--- src/rtl/keyboard_scanner.sv ---
// Key-to-note front end: synchronises and debounces the key and octave inputs, then
// resolves simultaneous presses by MODE into a registered note index with on/off pulses.
module keyboard_scanner #(
  parameter int NUM_KEYS        = 7,
  parameter int NUM_OCTAVES     = 3,
  parameter int DEFAULT_OCTAVE  = 1,
  parameter int DEBOUNCE_CYCLES = 20000,
  parameter int MODE            = 0
) (
  input  logic                clk,
  input  logic                rst_n,
  input  logic [NUM_KEYS-1:0] key,
  input  logic                oct_up,
  input  logic                oct_down,
  output logic [4:0]          note,
  output logic                note_on,
  output logic                note_off,
  output logic [3:0]          octave,
  output logic [NUM_KEYS-1:0] key_stable
);

  localparam int NI = NUM_KEYS + 2;
  localparam int CW = (DEBOUNCE_CYCLES > 1) ? $clog2(DEBOUNCE_CYCLES) : 1;
  localparam int IW = (NUM_KEYS > 1) ? $clog2(NUM_KEYS) : 1;
  localparam logic [CW-1:0] CNT_LAST = CW'(DEBOUNCE_CYCLES - 1);

  generate
    if (NUM_KEYS < 1 || NUM_KEYS > 15) begin : g_bad_keys
      $error("keyboard_scanner: NUM_KEYS must be 1..15");
    end
    if (NUM_OCTAVES < 1 || NUM_OCTAVES * NUM_KEYS > 31) begin : g_bad_octaves
      $error("keyboard_scanner: NUM_OCTAVES*NUM_KEYS must not exceed 31");
    end
    if (DEFAULT_OCTAVE < 0 || DEFAULT_OCTAVE >= NUM_OCTAVES) begin : g_bad_default
      $error("keyboard_scanner: DEFAULT_OCTAVE out of range");
    end
    if (DEBOUNCE_CYCLES < 1) begin : g_bad_debounce
      $error("keyboard_scanner: DEBOUNCE_CYCLES must be >= 1");
    end
    if (MODE < 0 || MODE > 2) begin : g_bad_mode
      $error("keyboard_scanner: MODE must be 0, 1 or 2");
    end
  endgenerate

  typedef enum logic {
    ST_IDLE,
    ST_PLAYING
  } state_t;

  // Bit layout shared by all per-input stages: keys low, then oct_up, then oct_down.
  logic [NI-1:0] raw_in;
  logic [NI-1:0] sync1_q, sync2_q;
  logic [NI-1:0] stable_q, stable_d;
  logic [NI-1:0] rise;

  assign raw_in = {oct_down, oct_up, key};

  always_ff @(posedge clk or negedge rst_n) begin
    if (!rst_n) begin
      sync1_q <= '0;
      sync2_q <= '0;
    end else begin
      sync1_q <= raw_in;
      sync2_q <= sync1_q;
    end
  end

  genvar gi;
  generate
    for (gi = 0; gi < NI; gi++) begin : g_debounce
      logic [CW-1:0] cnt_q, cnt_d;
      logic          differs;

      assign differs = (sync2_q[gi] != stable_q[gi]);
      // The counter holds how many consecutive samples already disagreed; the
      // sample that would make it DEBOUNCE_CYCLES commits the new level instead.
      assign stable_d[gi] = (differs && cnt_q == CNT_LAST) ? sync2_q[gi] : stable_q[gi];
      assign cnt_d = (!differs || cnt_q == CNT_LAST) ? '0 : cnt_q + 1'b1;

      always_ff @(posedge clk or negedge rst_n) begin
        if (!rst_n) cnt_q <= '0;
        else        cnt_q <= cnt_d;
      end
    end
  endgenerate

  assign rise = stable_d & ~stable_q;

  logic [NUM_KEYS-1:0] key_st;
  logic [NUM_KEYS-1:0] key_rise;
  logic                up_rise, down_rise;

  assign key_st    = stable_q[NUM_KEYS-1:0];
  assign key_rise  = rise[NUM_KEYS-1:0];
  assign up_rise   = rise[NUM_KEYS];
  assign down_rise = rise[NUM_KEYS+1];

  logic [3:0] octave_q, octave_d;

  always_comb begin
    octave_d = octave_q;
    if (up_rise && !down_rise && octave_q != 4'(NUM_OCTAVES - 1)) begin
      octave_d = octave_q + 4'd1;
    end else if (down_rise && !up_rise && octave_q != 4'd0) begin
      octave_d = octave_q - 4'd1;
    end
  end

  logic [IW-1:0] last_idx_q, last_idx_d;

  // Updated on the same edge the key becomes debounced, so selection sees both together.
  always_comb begin
    last_idx_d = last_idx_q;
    for (int i = NUM_KEYS - 1; i >= 0; i--) begin
      if (key_rise[i]) last_idx_d = IW'(i);
    end
  end

  logic [IW-1:0] lowest_idx;
  logic          any_key;
  logic          one_hot;

  always_comb begin
    lowest_idx = '0;
    for (int i = NUM_KEYS - 1; i >= 0; i--) begin
      if (key_st[i]) lowest_idx = IW'(i);
    end
  end

  assign any_key = |key_st;
  assign one_hot = any_key && ((key_st & (key_st - 1'b1)) == '0);

  logic [IW-1:0] sel_idx;
  logic          sel_valid;

  always_comb begin
    sel_idx   = lowest_idx;
    sel_valid = 1'b0;
    case (MODE)
      0: sel_valid = one_hot;
      1: sel_valid = any_key;
      default: begin
        sel_valid = any_key;
        if (key_st[last_idx_q]) sel_idx = last_idx_q;
      end
    endcase
  end

  logic [4:0] note_q, note_d;
  logic       note_on_q, note_on_d;
  logic       note_off_q, note_off_d;
  state_t     state_q, state_d;
  int         note_val;

  always_comb begin
    note_val   = 1 + int'(octave_q) * NUM_KEYS + int'(sel_idx);
    note_d     = sel_valid ? 5'(note_val) : 5'd0;
    note_on_d  = (note_d != note_q) && (note_d != 5'd0);
    note_off_d = (state_q == ST_PLAYING) && (note_d == 5'd0);
  end

  // PLAYING mirrors note != 0; retargets keep it PLAYING.
  always_comb begin
    state_d = state_q;
    case (state_q)
      ST_IDLE:    if (note_on_d)  state_d = ST_PLAYING;
      ST_PLAYING: if (note_off_d) state_d = ST_IDLE;
      default:    state_d = ST_IDLE;
    endcase
  end

  always_ff @(posedge clk or negedge rst_n) begin
    if (!rst_n) begin
      stable_q   <= '0;
      octave_q   <= 4'(DEFAULT_OCTAVE);
      last_idx_q <= '0;
      note_q     <= '0;
      note_on_q  <= 1'b0;
      note_off_q <= 1'b0;
      state_q    <= ST_IDLE;
    end else begin
      stable_q   <= stable_d;
      octave_q   <= octave_d;
      last_idx_q <= last_idx_d;
      note_q     <= note_d;
      note_on_q  <= note_on_d;
      note_off_q <= note_off_d;
      state_q    <= state_d;
    end
  end

  assign note       = note_q;
  assign note_on    = note_on_q;
  assign note_off   = note_off_q;
  assign octave     = octave_q;
  assign key_stable = key_st;

endmodule
--- config.mk ---
export PLATFORM = ihp-sg13g2
export DESIGN_NAME = keyboard_scanner
export DESIGN_NICKNAME = d
export VERILOG_FILES = /design/src/rtl/keyboard_scanner.sv
export SDC_FILE = /design/constraint.sdc
export NUM_CORES = 1
export LEC_CHECK = 0
export ABC_AREA = 1
export BUFFER_PORTS_ARGS = -buffer_cell sg13g2_buf_1
export CAP_MARGIN = 20
export CORE_UTILIZATION = 60
export CTS_CLUSTER_SIZE = 8
export DETAILED_ROUTE_END_ITERATION = 6
export GPL_TIMING_DRIVEN = 0
export PLACE_DENSITY_LB_ADDON = 0.25
export SLEW_MARGIN = 5
export SYNTH_ARGS = -nofsm -noshare
export SYNTH_HDL_FRONTEND = slang
export SYNTH_SLANG_ARGS = --single-unit
export TNS_END_PERCENT = 50
--- constraint.sdc ---
create_clock -name clk -period 2.34 [get_ports clk]
set_input_delay 0.234 -clock clk [delete_from_list [all_inputs] [get_ports clk]]
set_output_delay 0.234 -clock clk [all_outputs]
set_load 0.03 [all_outputs]
* Word-level counts from Yosys, hierarchy flattened
Index checks and enable logic that the tools add are counted. W data, S select, Z words.
Word-level totals: register bits after elaboration 174, logic and storage cells 129, input port bits 11, output and inout port bits 18
Cells by class: muxes and demuxes 31, eq/ne operators 20, reductions and logical operators 42, add/sub/neg operators 14, $mul 1, bitwise operators 4
Operators by type and width (count):
- $add A15 B1 Y15 const B | 9
- $eq A15 B15 Y1 const B | 9
- $mux W15 | 9
- $mux W3 | 7
- $logic_and A1 B1 Y1 | 16
- $logic_not A1 Y1 | 11
- $mux W1 | 11
- $and A9 B9 Y9 | 1
- $logic_or A1 B1 Y1 | 9
- $ne A1 B1 Y1 | 9
- $not A9 Y9 | 1
- $mux W4 | 2
- $and A7 B7 Y7 | 1
- $logic_not A7 Y1 | 1
- $reduce_or A7 Y1 | 1
- $sub A7 B1 Y7 const B | 1
- $add A1 B5 Y5 const A | 1
- $add A5 B3 Y5 | 1
- $logic_not A5 Y1 | 1
- $mul A4 B3 Y5 const B | 1
- $mux W5 | 1
- $ne A5 B5 Y1 | 1
- $reduce_bool A5 Y1 | 1
- $add A4 B1 Y4 const B | 1
- 6 further kinds | 6

* Logic depth before layout (Yosys ltp)
Gate-level depths: netlist of the first run.
depth after elaboration 13, depth in mapped cells 20

* Worst setup path after synthesis of the first run
OpenSTA, ideal clock, no wires.
path type flip-flop to flip-flop, start point reg octave_q[2], in the netlist octave[2], end point reg state_q, path slack 0.916 ns, required time 2.221 ns, period minus slack after synthesis 1.424 ns, cell stages (with the launch flop) 16, arrival 1.305 ns, setup time 0.119 ns, cells stage by stage dfrbpq_1 -> inv_1 -> nand2_1 -> nand2_1 -> nand3_1 -> nand2_2 -> nor2_1 -> inv_1 -> nand3_1 -> nand3_1 -> xor2_1 -> nand2_1 -> nor2_2 -> nand2_2 -> nand2_2 -> nand2_1
Between the ends: word-level cells in the longest chain between the ends 8
RTL lines:
- from (decl) | line 98 | logic [3:0] octave_q, octave_d;
- from (signal assigned) | line 175 | octave_q <= 4'(DEFAULT_OCTAVE);
- from (signal assigned) | line 183 | octave_q <= octave_d;
- $mul A4 B3 Y5 * | line 156 | note_val = 1 + int'(octave_q) * NUM_KEYS + int'(sel_idx);
- $add A1 B5 Y5 * | line 156
- $add A5 B3 Y5 * | line 156
- $mux W5 * | line 157 | note_d = sel_valid ? 5'(note_val) : 5'd0;
- $ne A5 B5 Y1, or another cell as far along | line 158 | note_on_d = (note_d != note_q) && (note_d != 5'd0);
- $logic_and A1 B1 Y1, on equally long branches | line 158, 159
- $mux W1, on equally long branches | line 166, 167
- $pmux W1 S2 * | line 165 | case (state_q)
- via state_d | line 152 | state_t state_q, state_d;
- to (signal assigned) | line 188 | state_q <= state_d;
- to (decl) | line 152
The timed path passes the listed nets; every way through them passes the cells marked *. A chain may end at the register's enable or synchronous reset.

* Worst setup path in the final report of the first run
start point reg stable_q[2], end point reg state_q
Between the ends: word-level cells in the longest chain between the ends 9
RTL lines:
- from (decl) | line 53 | logic [NI-1:0] stable_q, stable_d;
- from (signal assigned) | line 182 | stable_q <= stable_d;
- $sub A7 B1 Y7 or $mux W3 (tied branches) | line 131, 126
- $and A7 B7 Y7 or $mux W3 (tied branches) | line 131, 126
- $logic_not A7 Y1 or $mux W3 (tied branches) | line 131, 126
- $logic_and A1 B1 Y1 or $add A5 B3 Y5 (tied branches) | line 131, 156
- $mux W5 * | line 157
- $ne A5 B5 Y1, or another cell as far along | line 158
- $logic_and A1 B1 Y1, on equally long branches | line 158, 159
- $mux W1, on equally long branches | line 166, 167
- $pmux W1 S2 * | line 165
- via state_d | line 152
Marks and branches as above.

==> results.cfg, run 1 <==
[finish]
fin_area_sq_mm = 0.0172
n_antenna_cell = 0
ff_latch_area_sq_mm = 0.00852
multi_input_comb_area_sq_mm = 0.00545
fill_cells = 1093
layout.nets = 1044
drive_above_1_share_pct = 22.4
synthToLayoutAreaGrowth_pct = 14.8

[run_status]
violations = fanout limit
status = complete, but fails checks

[power_and_ir_drop]
p_per_area_mw_per_mm2 = 419
peakVddDrop_v = 0.0192
leakagePower_nw = 564
p_total_w = 0.00721

[drt]
dr.pass1.iters = 4
wl_mm = 20.9
ant_nets = 0
drtIter0Drc = 208
wl_per_cell_um = 20.0
vias = 5847
remaining_drc_errors = 0
avgViaCountPerCell = 5.60

[timing]
relSlewSlack_pct = 89.7
fin_crit_sh_pct = 70.6
max_freq_ghz = 0.606
finClkSkew_ns = 0.00555
slew_viol_final = 0
tightest_slew_ns = 0.258
worst_hold_slack_ns = 0.190
finalWorstSetupSlack_ns = 0.688
final_hold_viol_count = 0
fin_crit_ns = 1.65
rsz0062_at_grt = no
setup-tns-final_ns = 0
setup_viol = 0
fanout_violations = 1

[die]
ios = 29
tapCellCount = 0
coreArea_sq_mm = 0.0244
dieWidth_um = 193
die_area_sq_mm = 0.0373
dieHeight_um = 193
start_util_pct = 61.4
placementRows = 41

[grt]
gr-total-overflow = 0
grt_max_degree = 17
antenna_found_initial = 0
grt.metal3_usage_pct = 12.3
grt_first_pass_wirelength_mm = 34.8
busiest_layer = Metal2
grtUsageTotal_pct = 7.85
use_metal2_pct = 19.9
globalRoutemetal4Util_pct = 0
grt_pass1_vias = 5980

[worst_setup_path]
critical-path-top-delay-family = simple AND/OR/NAND/NOR gates
endpoint_kind = register
critical-path-slowest-cell = dfrbpq_1
path_max_fanout = 6
critPathLaunchType = register
cp.buffers_inverters = 1
path_cells = nor2_2 > nand2_2 > nor2_2 > nand3_1 > nand2_2 > nor2_1 > inv_1 > nand2_1 > nand2_1 > nand3_1 > xor2_1 > nand2_1 > nor2_2 > nand2_2 > nand2_2 > nand2_1
arrival_ns = 1.91
slowest_delay_ns = 0.26
cp.required_ns = 2.60
crit_type = reg2reg

[min_path]
min_path_type = reg2reg

[placement]
post-place-ws_ns = 0.683
hpwlAfterDp_mm = 15.3
gp_congestion = 0.466
io_buffers = 28
postPlaceCellArea_sq_mm = 0.0155

[logic_synthesis]
synth_cell_types = 33
syn_area_per_cell_sq_um = 16.6
synthCells = 905
yosys_warnings = 1
syn_nets = 916
netlist_area_sq_mm = 0.0150
synth_seq_area_share_pct = 56.9
synth-seq-cells = 174

[cts]
clk_latency_ns = 0.37
numClockSinks = 174
htree_levels = 5
cts_buffers = 49
clockBufferDepth = 3
postCtsSetupRepairBufs = 0
path_clk_slew_ns = 0.03
root_buffer = buf_8
tritoncts = done

[flow_run]
drv_cap = 0
cell families after synthesis:
| group | synth area share [%] |
|---|---|
| XOR/XNOR | 1.84 |
| multiplexers | 0.847 |
| flip-flops | 56.9 |
| buffers and inverters | 6.78 |
| AO/OA/AOI/OAI | 1.37 |
| AND/OR/NAND/NOR | 32.3 |
Yosys cell counts, drive strengths merged:
cell type  count  share of area [%]
buf           21                1.3
nand3b         4               0.34
o21ai          8               0.48
nand2b         8               0.52
mux2           7               0.85
nor4          11               0.94
nand3         24                1.5
and2           4               0.25
nor3         130                8.1
inv          130                5.5
nor2         181                9.4
nand4          5               0.36
xnor2          8               0.77
xor2          11                1.1
dfrbpq       174                 57
a21oi         12               0.80
nor2b         31                2.5
nand2        134                8.5
a21o           1              0.085
or2            1              0.061
cell type report:
| cell class | instances | area share (%) |
|---|---|---|
| multi-input cells | 580 | 31.7 |
| flip-flops and latches | 174 | 49.5 |
| clock inverters | 14 | 0.443 |
| plain buffers | 21 | 1.14 |
| repair buffers | 77 | 3.72 |
| inverters | 130 | 4.76 |
| clock buffers | 49 | 8.74 |
routing by layer:
layer,share of wire [%],routed length (um)
Metal5,0,0
Metal2,56,11700
Metal4,1.1,232
Metal3,43,8900
timing repair:
item | in CTS | in global routing
setup endpoints to repair | 0 | 0
hold buffers | 9 | 0
endpoints found under the hold margin | 9 | 0
gates resized for setup | 0 | 0
where the power goes:
| group | switching (W) | internal (W) |
|---|---|---|
| Sequential | 0.0000185 | 0.00407 |
| Clock | 0.000953 | 0.00205 |
| Combinational | 0.0000836 | 0.0000401 |
cell usage in the layout (no fill, tap or decap), types with 3 or more instances in the layout:
cell type	instances
nor2b_2	24
nand2_1	51
nor2b_1	7
and2_1	3
buf_16	16
nor3_2	4
inv_2	26
dlygate4sd3_1	9
nand3b_1	4
xor2_1	11
a21oi_1	10
buf_8	35
dfrbpq_1	174
nor2_2	25
xnor2_1	8
mux2_1	7
nand4_1	5
nand2b_1	7
nor2_1	156
nor3_1	126
o21ai_1	8
inv_1	106
nand2_2	83
nor4_1	9
inv_4	12
nand3_1	24
buf_1	84
path summary, 6_finish.rpt:
check / start / to / slack, ns / cells past startpoint
worst min-delay path: sync1_q[1] / sync2_q[1] / 0.19 / 0
worst min register to register: sync1_q[1] / sync2_q[1] / 0.19 / 0
min in group asynchronous: rst_n / g_debounce[4].cnt_q[14] / 0.39 / 3
worst max register to register: stable_q[2] / state_q / 0.69 / 16
max in group asynchronous: rst_n / sync1_q[1] / 1.30 / 5
worst max-delay path: stable_q[2] / state_q / 0.69 / 16
registers in the layout (all words and copies together), names as in the netlist:
signal and flops:
g_debounce.cnt_q 135, note 5, note_off 1, note_on 1
octave 4, stable_q 9, state_q 1, sync1_q 9
sync2_q 9
metrics by stage:
stage | util (%) | std cells
2_1_floorplan | - | 905
3_3_place_gp | 62.3 | 933
3_5_place_dp | 63.5 | 973
4_1_cts | 70.5 | 1045
5_1_grt | 70.5 | 1045
6_report | 70.5 | 1045
(Power assumes the default switching activity.)
==> run 2: changes to the inputs <==
ABC_AREA = 0   (was 1)
CORE_UTILIZATION = 55   (was 60)
clock period = 1.35 ns   (was 2.34 ns; I/O delays follow)
==> run 2 against run 1 <==
The run ends with fanout limit, setup timing unresolved. Power up 75%. Clock power up 75%. Largest power group unchanged. Sequential power grew 75%. Largest cell class unchanged. Hold slack barely moved. Synthesized cell count is 7.5% lower. Critical path depth is 5 lower. Fmax fell by 5.4%. Area after synthesis is 2.9% higher.
==> results.cfg, run 2 <==
[run_status]
status = complete, but fails checks
violations = fanout limit, setup timing

[timing]
fin_crit_sh_pct = 129
relSlewSlack_pct = 88.6
tightest_slew_ns = 0.287
setup_viol = 7
finalWorstSetupSlack_ns = -0.395
worst_hold_slack_ns = 0.191
fanout_violations = 1
rsz0062_at_grt = yes
max_freq_ghz = 0.573
final_hold_viol_count = 0
fin_crit_ns = 1.75
finClkSkew_ns = 0.00782
setup-tns-final_ns = -1.51
slew_viol_final = 0

[grt]
globalRoutemetal4Util_pct = 0.281
grt_first_pass_wirelength_mm = 40.6
use_metal2_pct = 23.2
grt_pass1_vias = 6593
gr-total-overflow = 0
grtUsageTotal_pct = 8.19
antenna_found_initial = 0
grt_max_degree = 17
busiest_layer = Metal2
grt.metal3_usage_pct = 10.8

[power_and_ir_drop]
leakagePower_nw = 654
internal-power_w = 0.0107
seqPwrFrac_pct = 56.4
power_frac_comb_pct = 2.2
p_clk_share_pct = 41.5
peakVddDrop_v = 0.00789
p_sw_w = 0.00190
p_per_area_mw_per_mm2 = 667
sw_frac_of_total_pct = 15.0

[logic_synthesis]
synth-seq-cells = 174
synth.most_common_cell = dfrbpq_1
synth_top_area_share_pct = 55.3
ys_top_cells_by_count = 174 x dfrbpq_1, 164 x nor2_1, 78 x xnor2_1
synth_seq_area_share_pct = 55.3
netlist_area_sq_mm = 0.0154
synthCells = 837
synth_cell_types = 36
dominantRegCellSynth = dfrbpq_1
synth_area_leaders = dfrbpq_1 55%, nor2_1 7.7%, xnor2_1 7.3%, xor2_1 5.8%, nand3_1 2.5%
yosys_warnings = 1
synth_largest_area_cell = dfrbpq_1
syn_area_per_cell_sq_um = 18.4
syn_nets = 848

[die]
die_area_sq_mm = 0.0410
placementRows = 43
tapCellCount = 0
dieWidth_um = 202
ios = 29
coreArea_sq_mm = 0.0272
start_util_pct = 56.8
dieHeight_um = 202

[drt]
remaining_drc_errors = 0
wl_mm = 25.2
wl_per_cell_um = 22.7
avgViaCountPerCell = 5.94
dr_wl_metal3_mm = 9.19
drtIter0Drc = 346
metal4WireLength_um = 822
routedLengthmetal2_mm = 15.2
ant_nets = 0
dr.pass1.iters = 4
vias = 6592

[cts]
tritoncts = done
cts_buffers = 49
clockBufferDepth = 3
path_clk_slew_ns = 0.03
clk_latency_ns = 0.38
root_buffer = buf_8
numClockSinks = 174
htree_levels = 5

[worst_setup_path]
cp.buffers_inverters = 3
arrival_ns = 2.00
path_max_fanout = 8
critical-path-top-delay-family = compound AO/OA/AOI/OAI gates
path_cells = buf_16 > or4_1 > buf_8 > o21ai_1 > a21oi_2 > a21o_1 > a22oi_1 > nand4_1 > buf_2 > nor4_2 > a21oi_1
cp.required_ns = 1.60
critical-path-slowest-cell = o21ai_1
ff2ff_setup_slack_ns = -0.40
slowest_delay_ns = 0.22
crit_type = reg2reg
critPathLaunchType = register
endpoint_kind = register

[finish]
most-common-layout-cells = 214 x buf_1, 149 x nor2_1, 133 x dfrbpq_1
n_antenna_cell = 0
synthToLayoutAreaGrowth_pct = 22.9
stdcell_count = 1110
largest_reg_flops = 135
fin_area_sq_mm = 0.0190
top_register = g_debounce.cnt_q
drive_above_1_share_pct = 16.8
final_common_cell = buf_1
layout.nets = 1108

[placement]
gp_congestion = 0.460
postPlaceCellArea_sq_mm = 0.0160
dp_cells = 915
io_buffers = 28
hpwlAfterDp_mm = 16.6

[min_path]
min_path_type = reg2reg

[flow_run]
drv_cap = 0
==> run 2: changes by cell type in the layout (fill, tap and decap cells not counted), sizes merged, moves of 23 or more <==
cell,delta
buf,+163
nor3,-110
inv,-104
nand2,-85
xnor2,+70
xor2,+51
and2,+25
nor2b,-23
==> run 2: timing repair <==
item                                    4_1_cts  5_1_grt
hold buffers                                  9        0
endpoints found under the setup margin       84       93
hold endpoints to repair                      9        0
resized for setup                            68       58
pin swaps                                    46       53
gates cloned                                  0        0
setup buffers                                93       63
==> run 2: final cells by class <==
cell class	instances	area, sq um
Sequential cell	174	8600
Fill cell	1188	8200
Multi-Input combinational cell	586	6310
Timing Repair Buffer	228	1930
Clock buffer	50	1510
Buffer	32	377
Inverter	26	151
Clock inverter	14	76.2
==> run 2: cells by family after synthesis <==
group / share of synthesized area, %
AO/OA/AOI/OAI: 2.56
XOR/XNOR: 13.2
buffers and inverters: 4.89
flip-flops: 55.3
multiplexers: 1.68
AND/OR/NAND/NOR: 22.4
==> run 2: worst paths after layout <==
kind	start	endpoint	depth (start not counted)
max	stable_q[3]	state_q	11
min	sync1_q[7]	sync2_q[7]	0
max reg2reg	stable_q[3]	state_q	11
min reg2reg	sync1_q[7]	sync2_q[7]	0
max in group asynchronous	rst_n	sync1_q[1]	6
min in group asynchronous	rst_n	octave[2]	3
==> run 2: layer usage <==
metal   vias to the layer above  share of wire [%]
Metal1                     3429                  -
Metal5                        -                  0
Metal2                     2999                 60
Metal4                        0                3.3
Metal3                      164                 36
==> run 2: power by group through the flow <==
stage / Clock, W / Sequential [W] / Combinational [W]
floorplan: 0 / 0.00716 / 0.0000862
global placement: 0 / 0.00724 / 0.000167
detailed placement: 0 / 0.00717 / 0.000208
CTS: 0.00527 / 0.00713 / 0.000227
global route: 0.00554 / 0.00713 / 0.000301
finish: 0.00525 / 0.00712 / 0.000272
==> run 2: metrics by stage <==
| step | utilization, % | worst slack, ns | power (W) |
|---|---|---|---|
| after global placement | 57.6 | -2.90 | 0.00741 |
| after floorplan | - | -0.213 | 0.00725 |
| after detailed placement | 59.0 | -0.667 | 0.00738 |
| after CTS | 68.1 | -0.375 | 0.0126 |
| after global routing | 69.8 | -0.504 | 0.0130 |
| final | 69.8 | -0.395 | 0.0126 |
==> run 3: changes to the inputs <==
--- a/config.mk
+++ b/config.mk
@@ -9,3 +9,4 @@
 export BUFFER_PORTS_ARGS = -buffer_cell sg13g2_buf_1
-export CAP_MARGIN = 20
+export CAP_MARGIN = 10
+export CORE_MARGIN = 20
 export CORE_UTILIZATION = 55
==> constraint.sdc (replaced) <==
create_clock -name clk -period 1.35 [get_ports clk]
set_input_delay 0 -clock clk [delete_from_list [all_inputs] [get_ports clk]]
set_output_delay 0 -clock clk [all_outputs]
set_load 0.03 [all_outputs]
==> run 3 against run 2 <==
The run still ends with fanout limit, setup timing unresolved. Power shrank 0.11%. Non-clock buffer count down 2. Sequential cell count unchanged. Largest power group unchanged. Combinational power down 4%. Critical path depth up 1. Via count down 1.1%. Count of clock-buffer cells in the layout did not move. First-iteration DRC count is 9.5% higher. Sequential share of layout area shrank 0.21 points. Clock power about the same. Clock skew grew 0.0086 ns. Core utilization is 0.25 points higher.
==> results.cfg, run 3 (synthesis gave the netlist of run 2 again) <==
[drt]
metal4WireLength_um = 966
ant_nets = 0
avgViaCountPerCell = 5.88
wl_per_cell_um = 22.7
wl_mm = 25.2
dr_wl_metal3_mm = 9.42
vias = 6520
remaining_drc_errors = 0
routedLengthmetal2_mm = 14.8
dr.pass1.iters = 7
drtIter0Drc = 379

[run_status]
violations = fanout limit, setup timing
status = complete, but fails checks

[cts]
tritoncts = done
clk_latency_ns = 0.38
path_clk_slew_ns = 0.03
clockBufferDepth = 3
htree_levels = 5
root_buffer = buf_8
cts_buffers = 49
numClockSinks = 174

[die]
coreArea_sq_mm = 0.0272
dieHeight_um = 207
tapCellCount = 0
dieWidth_um = 207
ios = 29
start_util_pct = 56.8
placementRows = 43
die_area_sq_mm = 0.0430

[finish]
n_antenna_cell = 0
stdcell_count = 1108
final_common_cell = buf_1
largest_reg_flops = 135
top_register = g_debounce.cnt_q
synthToLayoutAreaGrowth_pct = 23.3
fin_area_sq_mm = 0.0190
drive_above_1_share_pct = 16.9
layout.nets = 1106
most-common-layout-cells = 206 x buf_1, 144 x nor2_1, 138 x dfrbpq_1

[grt]
grtUsageTotal_pct = 7.98
grt_first_pass_wirelength_mm = 41.1
antenna_found_initial = 0
grt_max_degree = 17
grt_pass1_vias = 6665
gr-total-overflow = 0

[timing]
rsz0062_at_grt = yes
setup-tns-final_ns = -2.21
relSlewSlack_pct = 88.2
final_hold_viol_count = 0
fanout_violations = 1
setup_viol = 20
max_freq_ghz = 0.562
fin_crit_sh_pct = 132
tightest_slew_ns = 0.297
fin_crit_ns = 1.78
finClkSkew_ns = 0.0165
slew_viol_final = 0
finalWorstSetupSlack_ns = -0.430

[placement]
postPlaceCellArea_sq_mm = 0.0160
dp_cells = 914
gp_congestion = 0.473
io_buffers = 28
hpwlAfterDp_mm = 16.4

[power_and_ir_drop]
p_per_area_mw_per_mm2 = 664
leakagePower_nw = 653
p_total_w = 0.0126
peakVddDrop_v = 0.0108

[worst_setup_path]
ff2ff_setup_slack_ns = -0.43
critPathLaunchType = register
cp.required_ns = 1.60
endpoint_kind = register
path_max_fanout = 8
arrival_ns = 2.03
crit_type = reg2reg

[min_path]
min_path_type = in2reg

[flow_run]
drv_cap = 0
[run 3: cell types whose count changed in the layout (fill, tap and decap cells not counted), moves of 3 or more]
| cell | change |
|---|---|
| nand2_2 | -4 |
| dfrbpq_1 | +5 |
| buf_2 | +3 |
| nor2_1 | -5 |
| buf_16 | +3 |
| buf_1 | -8 |
| dfrbpq_2 | -5 |
| nand2_1 | +4 |
| nor2_2 | +5 |
[run 3: power breakdown]
group | switching, W | internal (W) | total, W
registers | 0.0000461 | 0.00708 | 0.00713
logic | 0.000157 | 0.000103 | 0.000261
clock network | 0.00169 | 0.00355 | 0.00524
[run 3: routing by layer]
metal / track usage, % / share of wire, %
Metal3: 10.8 / 37
Metal5: 0 / 0
Metal2: 22.2 / 59
Metal4: 0.250 / 3.8
[run 3: per-stage QoR]
stage	hold slack, ns	util (%)	setup WS, ns
after floorplan	0.0322	-	-0.213
after global placement	0.0839	57.6	-2.78
after detailed placement	0.0842	58.9	-0.660
after CTS	0.0570	68.9	-0.395
after global routing	0.0359	70.1	-0.519
final	0.0762	70.1	-0.430
[run 3: worst max-delay path, stage by stage, from the launching register on]
cell	delay [ns]
dfrbpq_2	0.20
buf_16	0.09
or4_1	0.22
buf_8	0.09
or4_1	0.16
nand4_1	0.06
nand2_1	0.09
buf_8	0.10
buf_1	0.08
o21ai_1	0.11
nand4_1	0.18
nor4_2	0.18
a21oi_1	0.08
[run 3: final cells by class]
type | instances | area, sq um
flip-flops and latches | 174 | 8590
fillers | 1171 | 8130
multi-input cells | 586 | 6280
repair buffers | 227 | 2000
clock buffers | 50 | 1510
plain buffers | 31 | 417
inverters | 26 | 147
clock inverters | 14 | 76.2
[run 3: final timing paths]
kind | end | cells past startpoint | from
max in group asynchronous | g_debounce[4].cnt_q[6] | 6 | rst_n
min in group asynchronous | sync1_q[6] | 3 | rst_n
min | sync1_q[8] | 2 | oct_down
min reg2reg | sync2_q[5] | 0 | sync1_q[5]
max | state_q | 12 | stable_q[2]
max reg2reg | state_q | 12 | stable_q[2]
[run 3: repair_timing]
| action | 4_1_cts | 5_1_grt |
|---|---|---|
| endpoints found under the setup margin | 87 | 101 |
| gates resized for setup | 78 | 50 |
| pin swaps | 54 | 49 |
| hold buffers | 9 | 0 |
| hold endpoints to repair | 9 | 0 |
| setup buffers | 113 | 50 |
